The PDK used here is ASAP7 with modified .lib files: the timing, capacitance and power values were changed, while the .lef, .gds and wire RC files are unchanged. All results below are for the modified .lib, and differ from what the original PDK gives.

--- config.mk ---
export PLATFORM = asap7
export DESIGN_NAME = calculator_arbiter_flat
export DESIGN_NICKNAME = d
export VERILOG_FILES = /design/src/rtl/calculator_arbiter_if.sv /design/src/rtl/calculator_arbiter.sv /design/src/flat_wrapper.sv
export SDC_FILE = /design/constraint.sdc
export NUM_CORES = 1
export LEC_CHECK = 0
export ABC_AREA = 1
export BUFFER_PORTS_ARGS = -buffer_cell BUFx4_ASAP7_75t_R
export CAP_MARGIN = 20
export CELL_PAD_IN_SITES_DETAIL_PLACEMENT = 0
export CELL_PAD_IN_SITES_GLOBAL_PLACEMENT = 2
export CORE_MARGIN = 2
export CORE_UTILIZATION = 37
export CORNER = TC
export DETAILED_ROUTE_END_ITERATION = 12
export GPL_ROUTABILITY_DRIVEN = 0
export PLACE_DENSITY_LB_ADDON = 0.1
export SYNTH_ARGS = -nofsm -noshare
export SYNTH_HDL_FRONTEND = slang
export SYNTH_HIERARCHICAL = 1
export SYNTH_MINIMUM_KEEP_SIZE = 0
export SYNTH_SLANG_ARGS = --single-unit
export TC_NLDM_LIB_FILES = /design/modified/asap7sc7p5t_AO_RVT_TT_nldm_211120.lib /design/modified/asap7sc7p5t_INVBUF_RVT_TT_nldm_220122.lib /design/modified/asap7sc7p5t_OA_RVT_TT_nldm_211120.lib /design/modified/asap7sc7p5t_SIMPLE_RVT_TT_nldm_211120.lib /design/modified/asap7sc7p5t_SEQ_RVT_TT_nldm_220123.lib
--- constraint.sdc ---
# times in ps, capacitances in fF
create_clock -name clk -period 440 [get_ports clk]
set_clock_uncertainty 10 [all_clocks]
set_input_delay 88 -clock clk [delete_from_list [all_inputs] [get_ports clk]]
set_output_delay 88 -clock clk [all_outputs]
set_load 3 [all_outputs]
--- src/rtl/calculator_arbiter_if.sv ---
// Purpose: bundles the two-requester operand/ack handshake and the result bus
//          of calculator_arbiter into one interface.
// Ports: req0/in0/req1/in1 come from the requesters; ack0/ack1 and the result
//        group (out, out_valid, out_id, out_err, busy, done_cnt) go back to them.
interface calculator_arbiter_if;
  logic       req0;
  logic [3:0] in0;
  logic       req1;
  logic [3:0] in1;
  logic       ack0;
  logic       ack1;
  logic [3:0] out;
  logic       out_valid;
  logic       out_id;
  logic       out_err;
  logic       busy;
  logic [7:0] done_cnt;

  // Requester side: drives requests and operands, observes acks and results.
  modport master (
    output req0, in0, req1, in1,
    input  ack0, ack1, out, out_valid, out_id, out_err, busy, done_cnt
  );

  // Arbiter side.
  modport slave (
    input  req0, in0, req1, in1,
    output ack0, ack1, out, out_valid, out_id, out_err, busy, done_cnt
  );
endinterface

--- src/rtl/calculator_arbiter.sv ---
// Purpose: round-robin sharing of one combinational calculator between two
//          requesters; result returned with owner id and out-of-range flag.
// Latency: sampling edge -> ack next cycle -> out_valid the cycle after; one op per 3 cycles.
// Backpressure: none on the result; requests are only sampled in IDLE, anything
//               asserted during CALC/DONE is ignored rather than queued.
// Ports: clk, rst_n (async active-low), bus (calculator_arbiter_if.slave).

// Existing 4-bit specialised multiplier, purely combinational.
module calculator (
  input  logic [3:0] x,
  output logic [3:0] y
);
  always_comb begin
    y = 4'd0;
    case (x)
      4'd0, 4'd1, 4'd2: y = x;
      4'd3, 4'd4, 4'd5: y = {x[2:0], 1'b1};          // 2x+1
      4'd6, 4'd7, 4'd8: y = {x[2:0], 1'b0} - 4'd1;   // 2x-1 (8 wraps 0-1 -> 15)
      default:          y = 4'd0;
    endcase
  end
endmodule

module calculator_arbiter #(
  parameter bit FIRST_GRANT = 1'b0
) (
  input logic                 clk,
  input logic                 rst_n,
  calculator_arbiter_if.slave bus
);

  typedef enum logic [1:0] {
    IDLE = 2'd0,
    CALC = 2'd1,
    DONE = 2'd2
  } state_t;

  state_t     state;
  logic [3:0] op_reg;
  logic       id_reg;
  logic       last_grant;
  logic       winner;
  logic [3:0] calc_y;

  calculator u_calc (
    .x (op_reg),
    .y (calc_y)
  );

  // Sole requester wins; under contention the one not granted last time wins,
  // giving strict alternation while both keep requesting.
  always_comb begin
    winner = bus.req1;
    if (bus.req0 && bus.req1) winner = ~last_grant;
  end

  always_ff @(posedge clk or negedge rst_n) begin
    if (!rst_n) begin
      state         <= IDLE;
      op_reg        <= 4'd0;
      id_reg        <= 1'b0;
      last_grant    <= ~FIRST_GRANT;
      bus.ack0      <= 1'b0;
      bus.ack1      <= 1'b0;
      bus.out       <= 4'd0;
      bus.out_valid <= 1'b0;
      bus.out_id    <= 1'b0;
      bus.out_err   <= 1'b0;
      bus.busy      <= 1'b0;
      bus.done_cnt  <= 8'd0;
    end else begin
      // Pulses default low; each state raises its own for one cycle.
      bus.ack0      <= 1'b0;
      bus.ack1      <= 1'b0;
      bus.out_valid <= 1'b0;
      case (state)
        IDLE: begin
          if (bus.req0 || bus.req1) begin
            op_reg     <= winner ? bus.in1 : bus.in0;
            id_reg     <= winner;
            last_grant <= winner;
            bus.ack0   <= ~winner;
            bus.ack1   <= winner;
            bus.busy   <= 1'b1;
            state      <= CALC;
          end
        end
        CALC: begin
          bus.out       <= calc_y;
          bus.out_err   <= (op_reg > 4'd8);
          bus.out_id    <= id_reg;
          bus.out_valid <= 1'b1;
          state         <= DONE;
        end
        DONE: begin
          bus.done_cnt <= bus.done_cnt + 8'd1;
          bus.busy     <= 1'b0;
          state        <= IDLE;
        end
        default: begin
          bus.busy <= 1'b0;
          state    <= IDLE;
        end
      endcase
    end
  end

endmodule

--- src/flat_wrapper.sv ---
// flat-port wrapper written by rule: the top's interface ports become plain ports
module calculator_arbiter_flat 
#(
  parameter bit FIRST_GRANT = 1'b0
)
  (clk, rst_n, bus_req0, bus_in0, bus_req1, bus_in1, bus_ack0, bus_ack1, bus_out, bus_out_valid, bus_out_id, bus_out_err, bus_busy, bus_done_cnt);
  calculator_arbiter_if bus_i ();
  input logic clk;
  input logic rst_n;
  input wire logic [$bits(bus_i.req0)-1:0] bus_req0;
  input wire logic [$bits(bus_i.in0)-1:0] bus_in0;
  input wire logic [$bits(bus_i.req1)-1:0] bus_req1;
  input wire logic [$bits(bus_i.in1)-1:0] bus_in1;
  output wire logic [$bits(bus_i.ack0)-1:0] bus_ack0;
  output wire logic [$bits(bus_i.ack1)-1:0] bus_ack1;
  output wire logic [$bits(bus_i.out)-1:0] bus_out;
  output wire logic [$bits(bus_i.out_valid)-1:0] bus_out_valid;
  output wire logic [$bits(bus_i.out_id)-1:0] bus_out_id;
  output wire logic [$bits(bus_i.out_err)-1:0] bus_out_err;
  output wire logic [$bits(bus_i.busy)-1:0] bus_busy;
  output wire logic [$bits(bus_i.done_cnt)-1:0] bus_done_cnt;
  assign bus_i.req0 = bus_req0;
  assign bus_i.in0 = bus_in0;
  assign bus_i.req1 = bus_req1;
  assign bus_i.in1 = bus_in1;
  assign bus_ack0 = bus_i.ack0;
  assign bus_ack1 = bus_i.ack1;
  assign bus_out = bus_i.out;
  assign bus_out_valid = bus_i.out_valid;
  assign bus_out_id = bus_i.out_id;
  assign bus_out_err = bus_i.out_err;
  assign bus_busy = bus_i.busy;
  assign bus_done_cnt = bus_i.done_cnt;
  calculator_arbiter #(.FIRST_GRANT(FIRST_GRANT)) u_core (.clk(clk), .rst_n(rst_n), .bus(bus_i));
endmodule
--- asap7_excerpts/config.mk ---
# Some lines of asap7/config.mk
# The design's config.mk overrides what is set with ?=.
export DONT_USE_CELLS          = *x1p*_ASAP7* *xp*_ASAP7*
export DONT_USE_CELLS          += SDF* ICG*
export MIN_ROUTING_LAYER       ?= M2
export MIN_CLK_ROUTING_LAYER   ?= M4
export MAX_ROUTING_LAYER       ?= M7
--- asap7_excerpts/tech.lef ---
# Some lines of asap7/lef/asap7_tech_1x_201209.lef
LAYER M1
  TYPE ROUTING ;
  DIRECTION VERTICAL ;
  PITCH 0.036 ;
  WIDTH 0.018 ;
END M1
LAYER M2
  TYPE ROUTING ;
  DIRECTION HORIZONTAL ;
  WIDTH 0.018 ;
  PITCH 0.045 0.036 ;
END M2
LAYER M3
  TYPE ROUTING ;
  DIRECTION VERTICAL ;
  PITCH 0.036 ;
  WIDTH 0.018 ;
END M3
LAYER M4
  TYPE ROUTING ;
  DIRECTION HORIZONTAL ;
  PITCH 0.048 ;
  WIDTH 0.024 ;
END M4
LAYER M5
  TYPE ROUTING ;
  DIRECTION VERTICAL ;
  PITCH 0.048 ;
  WIDTH 0.024 ;
END M5
LAYER M6
  TYPE ROUTING ;
  DIRECTION HORIZONTAL ;
  PITCH 0.064 ;
  WIDTH 0.032 ;
END M6
LAYER M7
  TYPE ROUTING ;
  DIRECTION VERTICAL ;
  PITCH 0.064 ;
  WIDTH 0.032 ;
  TYPE ROUTING ;
  DIRECTION VERTICAL ;
END M7
# Some lines of asap7/lef/asap7sc7p5t_28_R_1x_220121a.lef
SITE asap7sc7p5t
  CLASS CORE ;
  SIZE 0.054 BY 0.270 ;
END asap7sc7p5t
--- asap7_excerpts/setRC.tcl ---
# Some lines of asap7/setRC.tcl
# Resistance in kohm and capacitance in fF, per um of wire. Final timing uses extracted values instead.
set_layer_rc -layer M2 -resistance 4.62311E-02 -capacitance 1.84542E-01
set_layer_rc -layer M3 -resistance 3.63251E-02 -capacitance 1.53955E-01
set_layer_rc -layer M4 -resistance 2.03083E-02 -capacitance 1.89434E-01
set_layer_rc -layer M5 -resistance 1.93005E-02 -capacitance 1.71593E-01
set_layer_rc -layer M6 -resistance 1.18619E-02 -capacitance 1.76146E-01
set_layer_rc -layer M7 -resistance 1.25311E-02 -capacitance 1.47030E-01
set_wire_rc -signal -resistance 3.23151E-02 -capacitance 1.73323E-01
set_wire_rc -clock -resistance 5.13971E-02 -capacitance 1.44549E-01
--- asap7_excerpts/modified/cells.lib ---
/* Modified .lib (not the original ASAP7 values) */
/* Excerpt of the modified library that the flow read. It holds, for a selection of cell families,
   the type with the most instances after synthesis of the first run. It also covers part of the
   worst setup path after layout of the first run. Some of that path's arcs have their delay table,
   with only the index points near the path's slews and loads. Further tables are examples, with
   their first few index points only. Units and nominal conditions, the same in each file, are given
   once. Other cells, attributes and tables are omitted. */
/* /design/modified/asap7sc7p5t_AO_RVT_TT_nldm_211120.lib (modified) */
library (asap7sc7p5t_AO_RVT_TT_nldm_211120) {
  delay_model : table_lookup;
  capacitive_load_unit (1,ff);
  leakage_power_unit : "1pW";
  time_unit : "1ps";
  voltage_unit : "1V";
  nom_voltage : 0.7;
  lu_table_template (delay_template_7x7_x1) {
    variable_1 : input_net_transition;
    variable_2 : total_output_net_capacitance;
  }
  cell (AO21x1_ASAP7_75t_R) {
    area : 0.08748;
    leakage_power () {
      value : 124.973;
    }
    pin (Y) {
      direction : output;
      function : "(A1 * A2) + (B)";
      max_capacitance : 46.08;
      timing () {
        related_pin : "A1";
        timing_sense : positive_unate;
        timing_type : combinational;
        cell_rise (delay_template_7x7_x1) {
          index_1 ("5, 10");
          index_2 ("0.72, 1.44");
          values ( \
            "27.9353, 33.4183", \
            "29.7915, 35.2718" \
          );
        }
      }
    }
    pin (A1) {
      direction : input;
      capacitance : 0.389217;
      rise_capacitance : 0.389217;
      fall_capacitance : 0.383235;
    }
    pin (A2) {
      direction : input;
      capacitance : 0.399014;
      rise_capacitance : 0.399014;
      fall_capacitance : 0.398727;
    }
    pin (B) {
      direction : input;
      capacitance : 0.399516;
      rise_capacitance : 0.395157;
      fall_capacitance : 0.399516;
    }
  }
}
/* /design/modified/asap7sc7p5t_INVBUF_RVT_TT_nldm_220122.lib (modified) */
library (asap7sc7p5t_INVBUF_RVT_TT_nldm_211120) {
  lu_table_template (delay_template_7x7_x1) {
    variable_1 : input_net_transition;
    variable_2 : total_output_net_capacitance;
  }
  cell (BUFx4_ASAP7_75t_R) {
    area : 0.10206;
    pin (Y) {
      direction : output;
      function : "A";
      max_capacitance : 184.32;
      timing () {
        related_pin : "A";
        timing_sense : positive_unate;
        timing_type : combinational;
        cell_rise (delay_template_7x7_x1) {
          index_1 ("40, 80, 160");
          index_2 ("2.88, 5.76, 11.52");
          values ( \
            "60.8941, 67.4072, 78.5954", \
            "78.0938, 84.9348, 96.293", \
            "101.346, 108.788, 120.33" \
          );
        }
      }
    }
    pin (A) {
      direction : input;
      capacitance : 0.398676;
      rise_capacitance : 0.398676;
      fall_capacitance : 0.39856;
    }
  }
  cell (BUFx6f_ASAP7_75t_R) {
    area : 0.1458;
    leakage_power () {
      value : 478.848;
    }
    pin (Y) {
      direction : output;
      function : "A";
      max_capacitance : 184.32;
    }
    pin (A) {
      direction : input;
      capacitance : 0.890124;
      rise_capacitance : 0.889251;
      fall_capacitance : 0.890124;
    }
  }
  cell (INVx1_ASAP7_75t_R) {
    area : 0.04374;
    leakage_power () {
      value : 62.9253;
    }
    pin (Y) {
      direction : output;
      function : "!A";
      max_capacitance : 46.08;
    }
    pin (A) {
      direction : input;
      capacitance : 0.52074;
      rise_capacitance : 0.52074;
      fall_capacitance : 0.520503;
    }
  }
  cell (INVx2_ASAP7_75t_R) {
    area : 0.05832;
    pin (Y) {
      direction : output;
      function : "!A";
      max_capacitance : 92.16;
      timing () {
        related_pin : "A";
        timing_sense : negative_unate;
        timing_type : combinational;
        cell_rise (delay_template_7x7_x1) {
          index_1 ("40, 80");
          index_2 ("1.44, 2.88, 5.76");
          values ( \
            "22.006, 29.7236, 41.1606", \
            "29.6369, 40.319, 56.3884" \
          );
        }
      }
    }
    pin (A) {
      direction : input;
      capacitance : 1.00196;
      rise_capacitance : 1.00196;
      fall_capacitance : 1.00095;
    }
  }
}
/* /design/modified/asap7sc7p5t_OA_RVT_TT_nldm_211120.lib (modified) */
library (asap7sc7p5t_OA_RVT_TT_nldm_211120) {
  lu_table_template (delay_template_7x7_x1) {
    variable_1 : input_net_transition;
    variable_2 : total_output_net_capacitance;
  }
  power_lut_template (power_template_7x7_x1) {
    variable_1 : input_transition_time;
    variable_2 : total_output_net_capacitance;
  }
  cell (OAI21x1_ASAP7_75t_R) {
    area : 0.11664;
    leakage_power () {
      value : 302.584;
    }
    pin (Y) {
      direction : output;
      function : "(!A1 * !A2) + (!B)";
      max_capacitance : 46.08;
      timing () {
        related_pin : "A1";
        timing_sense : negative_unate;
        timing_type : combinational;
        cell_rise (delay_template_7x7_x1) {
          index_1 ("5, 10");
          index_2 ("0.72, 1.44");
          values ( \
            "10.125, 12.9178", \
            "11.6116, 14.4325" \
          );
        }
      }
      internal_power () {
        related_pin : "B";
        when : "(!A1 * A2)";
        rise_power (power_template_7x7_x1) {
          index_1 ("5, 10, 20");
          index_2 ("0.72, 1.44, 2.88");
          values ( \
            "0.367217, 0.371161, 0.377499", \
            "0.356521, 0.363664, 0.36626", \
            "0.351873, 0.35396, 0.362195" \
          );
        }
      }
    }
    pin (A1) {
      direction : input;
      capacitance : 1.00116;
      rise_capacitance : 1.00116;
      fall_capacitance : 0.987345;
    }
    pin (A2) {
      direction : input;
      capacitance : 0.857247;
      rise_capacitance : 0.857247;
      fall_capacitance : 0.85718;
    }
    pin (B) {
      direction : input;
      capacitance : 1.12562;
      rise_capacitance : 1.1237;
      fall_capacitance : 1.12562;
    }
  }
}
/* /design/modified/asap7sc7p5t_SIMPLE_RVT_TT_nldm_211120.lib (modified) */
library (asap7sc7p5t_SIMPLE_RVT_TT_nldm_211120) {
  lu_table_template (delay_template_7x7_x1) {
    variable_1 : input_net_transition;
    variable_2 : total_output_net_capacitance;
  }
  power_lut_template (power_template_7x7_x1) {
    variable_1 : input_transition_time;
    variable_2 : total_output_net_capacitance;
  }
  cell (AND2x4_ASAP7_75t_R) {
    area : 0.1458;
    leakage_power () {
      value : 440.372;
    }
    pin (Y) {
      direction : output;
      function : "(A * B)";
      max_capacitance : 184.32;
      timing () {
        related_pin : "A";
        timing_sense : positive_unate;
        timing_type : combinational;
        cell_rise (delay_template_7x7_x1) {
          index_1 ("5, 10, 20");
          index_2 ("2.88, 5.76, 11.52");
          values ( \
            "32.2134, 38.2856, 48.8924", \
            "34.2604, 40.3447, 50.9513", \
            "38.0919, 44.1523, 54.7724" \
          );
        }
      }
    }
    pin (A) {
      direction : input;
      capacitance : 0.91031;
      rise_capacitance : 0.91031;
      fall_capacitance : 0.890125;
    }
    pin (B) {
      direction : input;
      capacitance : 0.877911;
      rise_capacitance : 0.877051;
      fall_capacitance : 0.877911;
    }
  }
  cell (NAND2x1_ASAP7_75t_R) {
    area : 0.08748;
    leakage_power () {
      value : 126.817;
    }
    pin (Y) {
      direction : output;
      function : "(!A) + (!B)";
      max_capacitance : 46.08;
      timing () {
        related_pin : "A";
        timing_sense : negative_unate;
        timing_type : combinational;
        cell_rise (delay_template_7x7_x1) {
          index_1 ("5, 10, 20");
          index_2 ("0.72, 1.44");
          values ( \
            "11.6224, 14.9423", \
            "13.5436, 16.9725", \
            "17.6408, 21.005" \
          );
        }
      }
      internal_power () {
        related_pin : "B";
        rise_power (power_template_7x7_x1) {
          index_1 ("5, 10, 20");
          index_2 ("0.72, 1.44, 2.88");
          values ( \
            "0.137665, 0.143142, 0.147577", \
            "0.13225, 0.13654, 0.141503", \
            "0.126892, 0.130156, 0.135102" \
          );
        }
      }
    }
    pin (A) {
      direction : input;
      capacitance : 0.891165;
      rise_capacitance : 0.891165;
      fall_capacitance : 0.858574;
    }
    pin (B) {
      direction : input;
      capacitance : 0.891298;
      rise_capacitance : 0.889959;
      fall_capacitance : 0.891298;
    }
  }
  cell (NOR2x1_ASAP7_75t_R) {
    area : 0.08748;
    leakage_power () {
      value : 108.323;
    }
    pin (Y) {
      direction : output;
      function : "(!A * !B)";
      max_capacitance : 46.08;
      timing () {
        related_pin : "A";
        timing_sense : negative_unate;
        timing_type : combinational;
        cell_rise (delay_template_7x7_x1) {
          index_1 ("5, 10, 20");
          index_2 ("0.72, 1.44");
          values ( \
            "13.6743, 17.808", \
            "15.8897, 20.056", \
            "19.407, 24.0431" \
          );
        }
      }
    }
    pin (A) {
      direction : input;
      capacitance : 0.791074;
      rise_capacitance : 0.761357;
      fall_capacitance : 0.791074;
    }
    pin (B) {
      direction : input;
      capacitance : 0.803572;
      rise_capacitance : 0.803572;
      fall_capacitance : 0.801621;
    }
  }
  cell (TIEHIx1_ASAP7_75t_R) {
    area : 0.04374;
    leakage_power () {
      value : 1.46431;
    }
    pin (H) {
      direction : output;
      function : "1";
    }
  }
  cell (XOR2x2_ASAP7_75t_R) {
    area : 0.16038;
    leakage_power () {
      value : 418.766;
    }
    pin (Y) {
      direction : output;
      function : "(A * !B) + (!A * B)";
      max_capacitance : 92.16;
      timing () {
        related_pin : "A";
        timing_sense : positive_unate;
        timing_type : combinational;
        when : "!B";
        cell_rise (delay_template_7x7_x1) {
          index_1 ("5, 10");
          index_2 ("1.44, 2.88, 5.76");
          values ( \
            "22.1734, 25.9339, 32.3788", \
            "23.3346, 27.0925, 33.5373" \
          );
        }
      }
    }
    pin (A) {
      direction : input;
      capacitance : 0.837962;
      rise_capacitance : 0.763624;
      fall_capacitance : 0.837962;
    }
    pin (B) {
      direction : input;
      capacitance : 0.884548;
      rise_capacitance : 0.884548;
      fall_capacitance : 0.877547;
    }
  }
}
/* /design/modified/asap7sc7p5t_SEQ_RVT_TT_nldm_220123.lib (modified) */
library (asap7sc7p5t_SEQ_RVT_TT_nldm_220123) {
  lu_table_template (delay_template_7x7) {
    variable_1 : input_net_transition;
    variable_2 : total_output_net_capacitance;
  }
  power_lut_template (passive_power_template_7x1) {
    variable_1 : input_transition_time;
  }
  cell (DFFASRHQNx1_ASAP7_75t_R) {
    area : 0.37908;
    leakage_power () {
      value : 476.116;
    }
    pin (QN) {
      direction : output;
      function : "IQN";
      max_capacitance : 46.08;
      timing () {
        related_pin : "CLK";
        timing_sense : non_unate;
        timing_type : rising_edge;
        cell_fall (delay_template_7x7) {
          index_1 ("40, 80, 160");
          index_2 ("1.44, 2.88, 5.76");
          values ( \
            "119.855, 135.675, 159.052", \
            "134.154, 149.979, 173.363", \
            "153.681, 169.484, 192.869" \
          );
        }
      }
    }
    pin (CLK) {
      direction : input;
      capacitance : 0.444383;
      rise_capacitance : 0.444383;
      fall_capacitance : 0.442652;
      internal_power () {
        when : "(!D * !RESETN * !SETN * !QN)";
        rise_power (passive_power_template_7x1) {
          index_1 ("5, 10");
          values ( \
            "0.19225, 0.190158" \
          );
        }
      }
    }
    pin (D) {
      direction : input;
      capacitance : 0.539212;
      rise_capacitance : 0.539212;
      fall_capacitance : 0.536405;
    }
    pin (RESETN) {
      direction : input;
      capacitance : 0.710198;
      rise_capacitance : 0.710198;
      fall_capacitance : 0.707831;
    }
    pin (SETN) {
      direction : input;
      capacitance : 1.03627;
      rise_capacitance : 1.03415;
      fall_capacitance : 1.03627;
    }
    ff (IQN,IQNN) {
      clear : "!SETN";
      clocked_on : "CLK";
      next_state : "!D";
      preset : "!RESETN";
    }
  }
}
(results with the modified .lib)
# The excerpt's cells in the synthesized netlist of the first run

Cells by type:

| library cell     | count | area (µm²) |
|---|---|---|
| INVx1            | 33    | 1.443 |
| DFFASRHQNx1      | 26    | 9.856 |
| NAND2x1          | 19    | 1.662 |
| OAI21x1          | 18    | 2.100 |
| NOR2x1           | 6     | 0.525 |
| INVx2            | 6     | 0.350 |
| XOR2x2           | 5     | 0.802 |
| BUFx6f           | 3     | 0.437 |
| AO21x1           | 3     | 0.262 |
| AND2x4           | 1     | 0.146 |
| TIEHIx1          | 1     | 0.044 |
| other types (10) | 26    | 3.383 |
| all cells        | 147   | 21.010 |

# Worst setup path after layout of the first run, arc by arc

Extracted parasitics: loads include the wires, and delays are computed at the effective capacitance, not at the whole load.

Path kind: flip-flop to output port
Launch clock arrival: 84.3 ps

Arc by arc:

| library cell | arc     | transitions | wire delay to the input (ps) | input slew (ps) | load capacitance (fF) | arc delay (ps) | output arrival (ps) |
|---|---|---|---|---|---|---|---|
| DFFASRHQNx1  | CLK->QN | rise->fall  | 0.0                          | 68.8            | 2.08                  | 137.1          | 221.3 |
| INVx2        | A->Y    | fall->rise  | 0.2                          | 57.4            | 3.50                  | 37.1           | 258.6 |
| BUFx4        | A->Y    | rise->rise  | 0.4                          | 44.1            | 3.22                  | 63.3           | 322.3 |

Arrival time: 322.7 ps
Required time: 342.0 ps
Path slack: 19.3 ps

(results with the modified .lib)
==> impl_metrics.prom, run 1 <==
# TYPE chip_impl_metric gauge
chip_impl_metric{name="p_leak",unit="nW"} 27.23
chip_impl_metric{name="cts_num_sinks",unit=""} 26
chip_impl_metric{name="max_freq",unit="MHz"} 2377
chip_impl_metric{name="fp.coreArea",unit="µm²"} 54.33
chip_impl_metric{name="io_pins",unit=""} 30
chip_impl_metric{name="netlist-cell-type-count",unit=""} 21
chip_impl_metric{name="final.setup.worst_slack",unit="ps"} 19.32
chip_impl_metric{name="drt_drc_violations_left",unit=""} 0
chip_impl_metric{name="ys_seq_elements",unit=""} 26
chip_impl_metric{name="layout.core_utilization",unit="%"} 49.60
chip_impl_info{name="run_status",value="complete, no violations"} 1
chip_impl_metric{name="internal_power",unit="mW"} 0.1880
chip_impl_metric{name="use_m3",unit="%"} 6.608
chip_impl_metric{name="finalSetupViolCount",unit=""} 0
chip_impl_info{name="root_buffer",value="BUFx2_ASAP7_75t_R"} 1
chip_impl_metric{name="post-dp-hpwl",unit="µm"} 282.2
chip_impl_metric{name="antenna_cells",unit=""} 0
chip_impl_metric{name="worst_skew_pair.late_latency",unit="ps"} 87
chip_impl_info{name="worst_min_delay_path_class",value="input port to asynchronous set/reset pin"} 1
chip_impl_metric{name="die_height",unit="µm"} 11.54
chip_impl_metric{name="final_net_count",unit=""} 218
chip_impl_metric{name="relSlewSlack",unit="%"} 64.54
chip_impl_metric{name="grt_use_m4",unit="%"} 1.929
chip_impl_metric{name="global_route.usage.m2",unit="%"} 6.535
chip_impl_info{name="cts_tree",value="built"} 1
chip_impl_metric{name="finalCriticalPeriod",unit="ps"} 420.7
chip_impl_metric{name="timing.critical_path.arrival",unit="ps"} 323
chip_impl_info{name="rsz_0062_raised_after_global_routing",value="false"} 1
chip_impl_metric{name="crit_fanout",unit=""} 4
chip_impl_metric{name="timing_hold_violations_final",unit=""} 0
chip_impl_metric{name="numCtsBuffers",unit=""} 3
chip_impl_metric{name="timing_worst_slew_pin_value",unit="ps"} 113.5
chip_impl_info{name="timing.setup.critical_path_class",value="flip-flop to output pin"} 1
chip_impl_metric{name="power_per_cell_area",unit="nW/µm²"} 12670
chip_impl_metric{name="floorplan.initialDensity",unit="%"} 38.67
chip_impl_metric{name="route.vias.total",unit=""} 1250
chip_impl_metric{name="placed_cells",unit=""} 250
chip_impl_metric{name="ant_nets",unit=""} 0
chip_impl_metric{name="global_route.overflow_total",unit=""} 0
chip_impl_metric{name="largest_reg_flops",unit=""} 8
chip_impl_metric{name="placement.io_buffers",unit=""} 29
chip_impl_metric{name="post_route_cells_drive_above_1_share",unit="%"} 34.63
chip_impl_metric{name="area_growth_syn_to_layout",unit="%"} 28.24
chip_impl_metric{name="dr_wl_cell",unit="µm"} 1.309
chip_impl_metric{name="routed_via_density",unit=""} 4.826
chip_impl_metric{name="die_width",unit="µm"} 11.54
chip_impl_metric{name="number_of_core_rows",unit=""} 27
chip_impl_metric{name="cts.reportedPaths.clkPinSlew",unit="ps"} 74
chip_impl_metric{name="ys_seq_area_share",unit="%"} 46.91
chip_impl_metric{name="power_frac_clock",unit="%"} 9.8
chip_impl_metric{name="postRouteWirelength",unit="µm"} 339
chip_impl_metric{name="grt_usage",unit="%"} 3.270
chip_impl_metric{name="grt_start_max_net_pins",unit=""} 27
chip_impl_metric{name="post-place-ws",unit="ps"} 82.13
chip_impl_metric{name="ys_warnings",unit=""} 34
chip_impl_metric{name="fraction_of_power_spent_switching_nets",unit="%"} 44.95
chip_impl_info{name="global_route.peak_usage_layer",value="M3"} 1
chip_impl_metric{name="die-area",unit="µm²"} 133.1
chip_impl_metric{name="post_synth.cell_area_avg",unit="µm²"} 0.1429
chip_impl_metric{name="ctsLongestPathBuffers",unit=""} 2
chip_impl_metric{name="timing.setup.tns",unit="ps"} 0
chip_impl_metric{name="synthesis.area",unit="µm²"} 21.01
chip_impl_metric{name="share_comb_of_total_power",unit="%"} 59.9
chip_impl_metric{name="first_pass_iteration_count_of_the_detailed_router",unit=""} 2
chip_impl_metric{name="share_seq_of_total_power",unit="%"} 30.3
chip_impl_info{name="regToRegStartpoint",value="u_core/state[1]$_DFFE_PN0P_"} 1
chip_impl_info{name="cp-start-kind",value="flip-flop"} 1
chip_impl_info{name="worst_setup_path_end_kind",value="output pin"} 1
chip_impl_metric{name="power.switching",unit="mW"} 0.1535
chip_impl_metric{name="period_share",unit="%"} 95.61
chip_impl_metric{name="first_global_vias",unit=""} 1217
chip_impl_metric{name="grt_first_pass_wirelength",unit="µm"} 581
chip_impl_metric{name="vdd.ir_drop.worst",unit="mV"} 2.022
chip_impl_metric{name="worstPathRequired",unit="ps"} 342
chip_impl_info{name="crit_path_start",value="u_core/bus.done_cnt[5]$_DFFE_PN0P_"} 1
chip_impl_metric{name="drv_slew",unit=""} 0
chip_impl_metric{name="synth_cells",unit=""} 147
chip_impl_metric{name="max_cap_violations",unit=""} 0
chip_impl_metric{name="initialDrtViolationCount",unit=""} 19
chip_impl_metric{name="layout.cells.non_filler",unit=""} 259
chip_impl_metric{name="cts_h_tree_depth",unit=""} 1
==> timing repair <==
action	in CTS	in global routing
hold buffers	1	0
setup buffers	2	2
endpoints found under the setup margin	2	4
gates cloned	0	0
hold endpoints to repair	25	0
gates resized for setup	1	3
pin swaps	0	0
==> metal layers <==
layer	vias to the layer above	wire, µm
M1	525	-
M2	662	130
M3	47	171
M4	16	29
M5	0	8
M6	0	0
M7	-	0
==> worst paths after layout <==
| kind | end | slack (ps) | cells after the start |
|---|---|---|---|
| max reg2reg | u_core/bus.done_cnt[6]$_DFFE_PN0P_ | 71 | 6 |
| min reg2reg | u_core/op_reg[1]$_DFFE_PN0P_ | 76 | 1 |
| max | bus_done_cnt[5] | 19 | 2 |
| min | u_core/bus.done_cnt[2]$_DFFE_PN0P_ | 5 | 2 |
| min in group clk | u_core/bus.ack1$_DFF_PN0_ | 28 | 3 |
| max in group asynchronous | u_core/last_grant$_DFFE_PN1P_ | 328 | 2 |
==> logic make-up (layout without fill, tap and decap cells) <==
| family | Yosys count | in the layout | synth area share [%] |
|---|---|---|---|
| simple gates | 37 | 37 | 19.01 |
| compound gates | 33 | 33 | 17.49 |
| buf+inv | 45 | 78 | 12.56 |
| flops | 26 | 26 | 46.91 |
| other cells | 1 | 26 | 0.2082 |
| xor+xnor | 5 | 5 | 3.817 |
==> critical path, cell delays in order (launching register included) <==
cell	delay [ps]
DFFASRHQNx1_ASAP7_75t_R	137
INVx2_ASAP7_75t_R	37
BUFx4_ASAP7_75t_R	63
==> layout by cell type (no fill, tap or decap), types with 3 or more instances in the layout <==
cell type	instances
INVx1_ASAP7_75t_R	30
BUFx4_ASAP7_75t_R	28
DFFASRHQNx1_ASAP7_75t_R	26
TIEHIx1_ASAP7_75t_R	26
NAND2x1_ASAP7_75t_R	19
OAI21x1_ASAP7_75t_R	18
INVx2_ASAP7_75t_R	9
NOR2x1_ASAP7_75t_R	6
OA21x2_ASAP7_75t_R	6
BUFx6f_ASAP7_75t_R	5
NOR2x2_ASAP7_75t_R	5
XOR2x2_ASAP7_75t_R	5
BUFx2_ASAP7_75t_R	4
OA211x2_ASAP7_75t_R	4
AO21x1_ASAP7_75t_R	3
NAND3x1_ASAP7_75t_R	3
==> per-stage QoR <==
step / instance area [µm²] / hold slack [ps] / power [mW]
2_1_floorplan: 22.10 / 31.60 / 0.2681
3_3_place_gp: 25.86 / 81.18 / 0.2987
3_5_place_dp: 25.86 / 81.33 / 0.3009
4_1_cts: 26.61 / 5.284 / 0.3386
5_1_grt: 26.94 / 1.936 / 0.3585
6_report: 26.94 / 5.219 / 0.3415
==> cells in the mapped netlist, drive strengths merged <==
master     count  area (µm²)
INV           40       1.866
TIEHI          1     0.04374
OA211          4      0.4666
OAI21         18       2.100
NOR2          11       1.254
OA21           6      0.6124
AOI21          2      0.2333
AO21           3      0.2624
AND2           1      0.1458
NAND3          3      0.4811
DFFASRHQN     26       9.856
NAND2         21       1.954
BUF            5      0.7727
NOR3           1      0.1604
XOR2           5      0.8019
==> power by group through the flow <==
| stage | registers [mW] | clock network [mW] | logic (mW) |
|---|---|---|---|
| final | 0.103 | 0.0334 | 0.205 |
| after global routing | 0.106 | 0.0359 | 0.217 |
| after CTS | 0.104 | 0.0345 | 0.200 |
| after detailed placement | 0.106 | 0 | 0.195 |
| after global placement | 0.105 | 0 | 0.193 |
| after floorplan | 0.101 | 0 | 0.167 |
==> cell type report <==
cell class              instances  area [µm²]
tie cells                      26       1.137
clock buffers                   4      0.3645
flip-flops and latches         26       9.856
well taps                      54       1.575
fillers                       306       27.38
inverters                      40       1.910
multi-input cells              75       8.471
repair buffers                 34       3.630
Note: power is estimated with default switching activity, not from simulation.
==> inputs of run 2 (changes only) <==
--- a/config.mk
+++ b/config.mk
@@ -15,7 +15,8 @@
 export CORNER = TC
 export DETAILED_ROUTE_END_ITERATION = 12
 export GPL_ROUTABILITY_DRIVEN = 0
-export PLACE_DENSITY_LB_ADDON = 0.1
+export PLACE_DENSITY = 0.88
+export SETUP_SLACK_MARGIN = 20.0
 export SYNTH_ARGS = -nofsm -noshare
 export SYNTH_HDL_FRONTEND = slang
 export SYNTH_HIERARCHICAL = 1
(results with the modified .lib)
==> run 2 against run 1 <==
Compared with the run above:
- sequential share of layout area fell by 1.6 points
- setup slack improved by 7.9 ps
- total power rose by 6.3%
- non-clock buffer count rose by 8
- highest routed layer unchanged
- combinational power rose by 11%
==> impl_metrics.prom, run 2 (synthesis results as in run 1) <==
# TYPE chip_impl_metric gauge
chip_impl_info{name="worst_min_delay_path_class",value="input port to asynchronous set/reset pin"} 1
chip_impl_metric{name="io_pins",unit=""} 30
chip_impl_metric{name="dr_wl_cell",unit="µm"} 1.303
chip_impl_metric{name="first_pass_iteration_count_of_the_detailed_router",unit=""} 4
chip_impl_metric{name="max_freq",unit="MHz"} 2423
chip_impl_metric{name="critical-path-max-stage-delay",unit="ps"} 133
chip_impl_metric{name="max_cap_violations",unit=""} 0
chip_impl_metric{name="ant_nets",unit=""} 0
chip_impl_metric{name="vdd.ir_drop.worst",unit="mV"} 2.149
chip_impl_metric{name="fillCellCount",unit=""} 311
chip_impl_metric{name="routed_via_density",unit=""} 4.899
chip_impl_info{name="crit_path_start",value="u_core/bus.done_cnt[1]$_DFFE_PN0P_"} 1
chip_impl_metric{name="die-area",unit="µm²"} 133.1
chip_impl_metric{name="relSlewSlack",unit="%"} 64.78
chip_impl_metric{name="final_net_count",unit=""} 226
chip_impl_metric{name="largest_reg_flops",unit=""} 8
chip_impl_metric{name="grt_use_m4",unit="%"} 1.870
chip_impl_info{name="most_common_cell_after_layout_fill_and_taps_aside",value="INVx1_ASAP7_75t_R"} 1
chip_impl_metric{name="crit_fanout",unit=""} 2
chip_impl_info{name="root_buffer",value="BUFx2_ASAP7_75t_R"} 1
chip_impl_metric{name="grt_first_pass_wirelength",unit="µm"} 573
chip_impl_metric{name="grt_start_max_net_pins",unit=""} 27
chip_impl_metric{name="global_route.usage.m2",unit="%"} 6.749
chip_impl_metric{name="area_growth_syn_to_layout",unit="%"} 34.00
chip_impl_metric{name="drv_slew",unit=""} 0
chip_impl_metric{name="antenna_cells",unit=""} 0
chip_impl_metric{name="die_width",unit="µm"} 11.54
chip_impl_info{name="regToRegStartpoint",value="u_core/state[1]$_DFFE_PN0P_"} 1
chip_impl_info{name="cp-start-kind",value="flip-flop"} 1
chip_impl_info{name="timing.setup.critical_path_class",value="flip-flop to output pin"} 1
chip_impl_metric{name="cts_h_tree_depth",unit=""} 1
chip_impl_metric{name="timing_hold_violations_final",unit=""} 0
chip_impl_metric{name="ctsLongestPathBuffers",unit=""} 2
chip_impl_metric{name="timing.setup.tns",unit="ps"} 0
chip_impl_metric{name="cts.reportedPaths.clkPinSlew",unit="ps"} 75
chip_impl_metric{name="post_route_cells_drive_above_1_share",unit="%"} 37.09
chip_impl_metric{name="cts_num_sinks",unit=""} 26
chip_impl_metric{name="finalSetupViolCount",unit=""} 0
chip_impl_metric{name="r2r.worst_path.cells",unit=""} 4
chip_impl_info{name="global_route.peak_usage_layer",value="M2"} 1
chip_impl_metric{name="floorplan.initialDensity",unit="%"} 38.67
chip_impl_metric{name="layout.cells.non_filler",unit=""} 267
chip_impl_info{name="rsz_0062_raised_after_global_routing",value="true"} 1
chip_impl_info{name="worst_setup_path_end_kind",value="output pin"} 1
chip_impl_metric{name="p_leak",unit="nW"} 29.90
chip_impl_info{name="cts_tree",value="built"} 1
chip_impl_metric{name="finalCriticalPeriod",unit="ps"} 412.8
chip_impl_metric{name="period_share",unit="%"} 93.81
chip_impl_metric{name="initialDrtViolationCount",unit=""} 28
chip_impl_metric{name="postRouteWirelength",unit="µm"} 348
chip_impl_metric{name="timing_worst_slew_pin_value",unit="ps"} 112.7
chip_impl_metric{name="route.vias.total",unit=""} 1308
chip_impl_metric{name="number_of_core_rows",unit=""} 27
chip_impl_metric{name="timing.critical_path.arrival",unit="ps"} 315
chip_impl_metric{name="placed_cells",unit=""} 250
chip_impl_metric{name="numCtsBuffers",unit=""} 3
chip_impl_metric{name="die_height",unit="µm"} 11.54
chip_impl_metric{name="placement.io_buffers",unit=""} 29
chip_impl_metric{name="drt_drc_violations_left",unit=""} 0
chip_impl_info{name="mostFrequentLayoutCells",value="INVx1_ASAP7_75t_R, DFFASRHQNx1_ASAP7_75t_R, TIEHIx1_ASAP7_75t_R, BUFx4_ASAP7_75t_R, NAND2x1_ASAP7_75t_R"} 1
chip_impl_metric{name="global_route.overflow_total",unit=""} 0
chip_impl_metric{name="grt_usage",unit="%"} 3.198
chip_impl_metric{name="worst_skew_pair.late_latency",unit="ps"} 88
chip_impl_metric{name="fp.coreArea",unit="µm²"} 54.33
chip_impl_metric{name="power_per_cell_area",unit="nW/µm²"} 12900
chip_impl_metric{name="post-dp-hpwl",unit="µm"} 277.4
chip_impl_info{name="worst_path_max_delay_cell",value="DFFASRHQNx1_ASAP7_75t_R"} 1
chip_impl_info{name="run_status",value="complete, no violations"} 1
chip_impl_metric{name="worstPathRequired",unit="ps"} 342
chip_impl_info{name="critical_path.cell_chain",value="INVx1, BUFx4"} 1
chip_impl_metric{name="first_global_vias",unit=""} 1201
chip_impl_metric{name="use_m3",unit="%"} 6.291
==> run 2: worst paths after layout <==
check	slack, ps	to
setup / recovery	27	bus_done_cnt[1]
hold / removal	4	u_core/bus.done_cnt[6]$_DFFE_PN0P_
setup reg to reg	70	u_core/bus.out[3]$_DFFE_PN0P_
hold reg to reg	74	u_core/op_reg[3]$_DFFE_PN0P_
max in group asynchronous	327	u_core/last_grant$_DFFE_PN1P_
min in group clk	25	u_core/bus.ack1$_DFF_PN0_
==> run 2: stage by stage <==
| stage | utilization (%) | worst slack, ps | total power [mW] | hold slack, ps | cell area, µm² |
|---|---|---|---|---|---|
| 2_1_floorplan | - | 105.8 | 0.2681 | 31.60 | 22.10 |
| 3_3_place_gp | 47.61 | 89.67 | 0.2981 | 81.17 | 25.86 |
| 3_5_place_dp | 47.61 | 79.26 | 0.3006 | 80.95 | 25.86 |
| 4_1_cts | 49.84 | 16.91 | 0.3479 | 5.253 | 27.08 |
| 5_1_grt | 51.82 | 10.01 | 0.3816 | 0.4940 | 28.15 |
| 6_report | 51.82 | 27.23 | 0.3631 | 3.957 | 28.15 |
==> run 2: layer usage <==
metal | part of all wire, % | routed length, µm | vias up
M1 | - | - | 541
M2 | 40 | 138 | 707
M3 | 50 | 173 | 48
M4 | 8.9 | 31 | 12
M5 | 1.1 | 4 | 0
M6 | 0 | 0 | 0
M7 | 0 | 0 | -
==> run 2: final cells by class <==
type	count	area, µm²	area share (%)
clock buffer	4	0.3645	1.295
sequential	26	9.856	35.01
tap	54	1.575	5.593
timing repair buffer	42	4.841	17.19
multi-input combinational	75	8.471	30.09
tie	26	1.137	4.039
inverter	40	1.910	6.784
==> run 2: power breakdown <==
group | internal, mW | switching (mW)
combinational | 0.113 | 0.114
clock | 0.0137 | 0.0199
sequential | 0.0796 | 0.0233
==> run 2: critical path: cells and delay by family, from the launching register on <==
family,cells,cell delay (ps)
buf+inv,2,94
flops,1,133
==> run 2: what timing repair did <==
action	4_1_cts	5_1_grt
setup buffers	5	7
setup endpoints to repair	5	6
endpoints found under the hold margin	25	0
hold buffers	1	0
gates resized for setup	3	4
==> inputs of run 3 (changes only) <==
--- a/config.mk
+++ b/config.mk
@@ -8,14 +8,14 @@
 export ABC_AREA = 1
 export BUFFER_PORTS_ARGS = -buffer_cell BUFx4_ASAP7_75t_R
 export CAP_MARGIN = 20
-export CELL_PAD_IN_SITES_DETAIL_PLACEMENT = 0
-export CELL_PAD_IN_SITES_GLOBAL_PLACEMENT = 2
+export CELL_PAD_IN_SITES_DETAIL_PLACEMENT = 1
+export CELL_PAD_IN_SITES_GLOBAL_PLACEMENT = 1
 export CORE_MARGIN = 2
-export CORE_UTILIZATION = 37
+export CORE_UTILIZATION = 44
 export CORNER = TC
 export DETAILED_ROUTE_END_ITERATION = 12
 export GPL_ROUTABILITY_DRIVEN = 0
-export PLACE_DENSITY = 0.88
+export PLACE_DENSITY = 0.87
 export SETUP_SLACK_MARGIN = 20.0
 export SYNTH_ARGS = -nofsm -noshare
 export SYNTH_HDL_FRONTEND = slang
(results with the modified .lib)
==> run 3 against run 2 <==
Compared with the run above:
- combinational power fell by 2%
- hold slack improved by 1.9 ps
- sequential power barely moved
- sequential share of layout area rose by 0.70 points
- largest cell class unchanged
- setup slack improved by 0.41 ps
- critical path type unchanged
- non-clock buffer count fell by 2
- critical path depth did not move
- register-to-register slack got worse by 8 ps
==> impl_metrics.prom, run 3 (synthesis results as in run 1) <==
# TYPE chip_impl_metric gauge
chip_impl_info{name="run_status",value="complete, no violations"} 1
chip_impl_metric{name="global_route.overflow_total",unit=""} 0
chip_impl_metric{name="fp.coreArea",unit="µm²"} 46.29
chip_impl_metric{name="io_pins",unit=""} 30
chip_impl_metric{name="layout.core_utilization",unit="%"} 59.62
chip_impl_metric{name="first_pass_iteration_count_of_the_detailed_router",unit=""} 3
chip_impl_metric{name="routed_via_density",unit=""} 5.165
chip_impl_metric{name="timing.setup.tns",unit="ps"} 0
chip_impl_metric{name="number_of_core_rows",unit=""} 25
chip_impl_info{name="timing.setup.critical_path_class",value="flip-flop to output pin"} 1
chip_impl_metric{name="vdd.ir_drop.worst",unit="mV"} 2.296
chip_impl_info{name="worst_min_delay_path_class",value="input port to asynchronous set/reset pin"} 1
chip_impl_metric{name="stdcell_area",unit="µm²"} 27.60
chip_impl_metric{name="initialDrtViolationCount",unit=""} 19
chip_impl_metric{name="antenna_cells",unit=""} 0
chip_impl_metric{name="hold-worst-slack",unit="ps"} 5.885
chip_impl_info{name="cp-start-kind",value="flip-flop"} 1
chip_impl_metric{name="cts_h_tree_depth",unit=""} 1
chip_impl_metric{name="worst_skew_pair.late_latency",unit="ps"} 86
chip_impl_metric{name="placed_cells",unit=""} 246
chip_impl_metric{name="layout.cells.non_filler",unit=""} 260
chip_impl_metric{name="post-place-ws",unit="ps"} 78.43
chip_impl_metric{name="ant_nets",unit=""} 0
chip_impl_metric{name="route.vias.total",unit=""} 1343
chip_impl_metric{name="die_height",unit="µm"} 10.91
chip_impl_metric{name="area_growth_syn_to_layout",unit="%"} 31.37
chip_impl_metric{name="relSlewSlack",unit="%"} 65.16
chip_impl_metric{name="p_leak",unit="nW"} 29.33
chip_impl_metric{name="die_width",unit="µm"} 10.91
chip_impl_metric{name="max_freq",unit="MHz"} 2425
chip_impl_metric{name="finalSetupViolCount",unit=""} 0
chip_impl_metric{name="timing_hold_violations_final",unit=""} 0
chip_impl_metric{name="largest_reg_flops",unit=""} 8
chip_impl_metric{name="dr_wl_cell",unit="µm"} 1.558
chip_impl_info{name="root_buffer",value="BUFx2_ASAP7_75t_R"} 1
chip_impl_metric{name="post-dp-hpwl",unit="µm"} 313.3
chip_impl_metric{name="grt_usage",unit="%"} 4.248
chip_impl_info{name="worst_setup_path_end_kind",value="output pin"} 1
chip_impl_metric{name="placement.io_buffers",unit=""} 29
chip_impl_metric{name="timing.critical_path.arrival",unit="ps"} 314
chip_impl_metric{name="first_global_vias",unit=""} 1372
chip_impl_metric{name="crit_fanout",unit=""} 2
chip_impl_metric{name="power_per_cell_area",unit="nW/µm²"} 12790
chip_impl_metric{name="totalPowerFinal",unit="mW"} 0.3529
chip_impl_metric{name="postPlaceCellArea",unit="µm²"} 25.75
chip_impl_metric{name="floorplan.initialDensity",unit="%"} 45.39
chip_impl_metric{name="period_share",unit="%"} 93.72
chip_impl_metric{name="drv_slew",unit=""} 0
chip_impl_metric{name="worstPathRequired",unit="ps"} 342
chip_impl_metric{name="grt_start_max_net_pins",unit=""} 27
chip_impl_metric{name="grt_first_pass_wirelength",unit="µm"} 659
chip_impl_metric{name="numCtsBuffers",unit=""} 3
chip_impl_metric{name="cts.reportedPaths.clkPinSlew",unit="ps"} 71
chip_impl_metric{name="ctsLongestPathBuffers",unit=""} 2
chip_impl_metric{name="finalCriticalPeriod",unit="ps"} 412.4
chip_impl_info{name="most_common_cell_after_layout_fill_and_taps_aside",value="INVx1_ASAP7_75t_R"} 1
chip_impl_info{name="mostFrequentLayoutCells",value="INVx1_ASAP7_75t_R, BUFx4_ASAP7_75t_R, DFFASRHQNx1_ASAP7_75t_R, TIEHIx1_ASAP7_75t_R, NAND2x1_ASAP7_75t_R"} 1
chip_impl_metric{name="die-area",unit="µm²"} 119.0
chip_impl_metric{name="max_cap_violations",unit=""} 0
chip_impl_info{name="cts_tree",value="built"} 1
chip_impl_metric{name="cts_num_sinks",unit=""} 26
chip_impl_metric{name="final_net_count",unit=""} 224
chip_impl_info{name="rsz_0062_raised_after_global_routing",value="true"} 1
chip_impl_metric{name="timing_worst_slew_pin_value",unit="ps"} 111.5
chip_impl_metric{name="final.setup.worst_slack",unit="ps"} 27.64
chip_impl_metric{name="postRouteWirelength",unit="µm"} 405
chip_impl_metric{name="drt_drc_violations_left",unit=""} 0
chip_impl_metric{name="post_route_cells_drive_above_1_share",unit="%"} 37.14
[run 3: cell count changes in the layout (fill, tap and decap cells not counted), sizes merged]
cell / delta
BUF: -3
[run 3: path summary, 6_finish.rpt]
path                                                    start  slack [ps]                                  to  cells after the start
hold / removal                                          rst_n           6  u_core/bus.done_cnt[6]$_DFFE_PN0P_                      2
min in group clk                                     bus_req1          28           u_core/bus.ack1$_DFF_PN0_                      3
hold reg to reg                  u_core/op_reg[1]$_DFFE_PN0P_          75        u_core/op_reg[1]$_DFFE_PN0P_                      1
setup / recovery           u_core/bus.done_cnt[5]$_DFFE_PN0P_          28                     bus_done_cnt[5]                      2
setup reg to reg                  u_core/state[1]$_DFFE_PN0P_          62  u_core/bus.done_cnt[6]$_DFFE_PN0P_                      6
max in group asynchronous                               rst_n         327       u_core/last_grant$_DFFE_PN1P_                      2
[run 3: power by group]
part / internal (mW) / switching [mW]
Clock: 0.00741 / 0.0191
Combinational: 0.106 / 0.116
Sequential: 0.0796 / 0.0250
[run 3: worst max-delay path, stage by stage, from the launching register on]
cell and delay (ps):
DFFASRHQNx1_ASAP7_75t_R 142, INVx2_ASAP7_75t_R 28, BUFx4_ASAP7_75t_R 57
[run 3: area by class of cell]
class                   count  area (µm²)
multi-input cells          75       8.471
flip-flops and latches     26       9.856
clock buffers               3      0.2187
tie cells                  26       1.137
inverters                  40       1.939
well taps                  50       1.458
fillers                   325       18.69
repair buffers             40       4.520
[run 3: routing by layer]
metal	vias to the layer above	global-route usage (%)	wire, µm
M1	536	-	-
M4	14	2.523	39
M2	738	7.377	141
M6	0	0	0
M5	0	1.058	8
M7	-	0	0
M3	55	9.507	215
[run 3: what timing repair did]
| action | 4_1_cts | 5_1_grt |
|---|---|---|
| gates resized for setup | 4 | 3 |
| setup endpoints to repair | 5 | 7 |
| hold buffers | 1 | 0 |
| endpoints found under the hold margin | 25 | 0 |
| setup buffers | 5 | 5 |
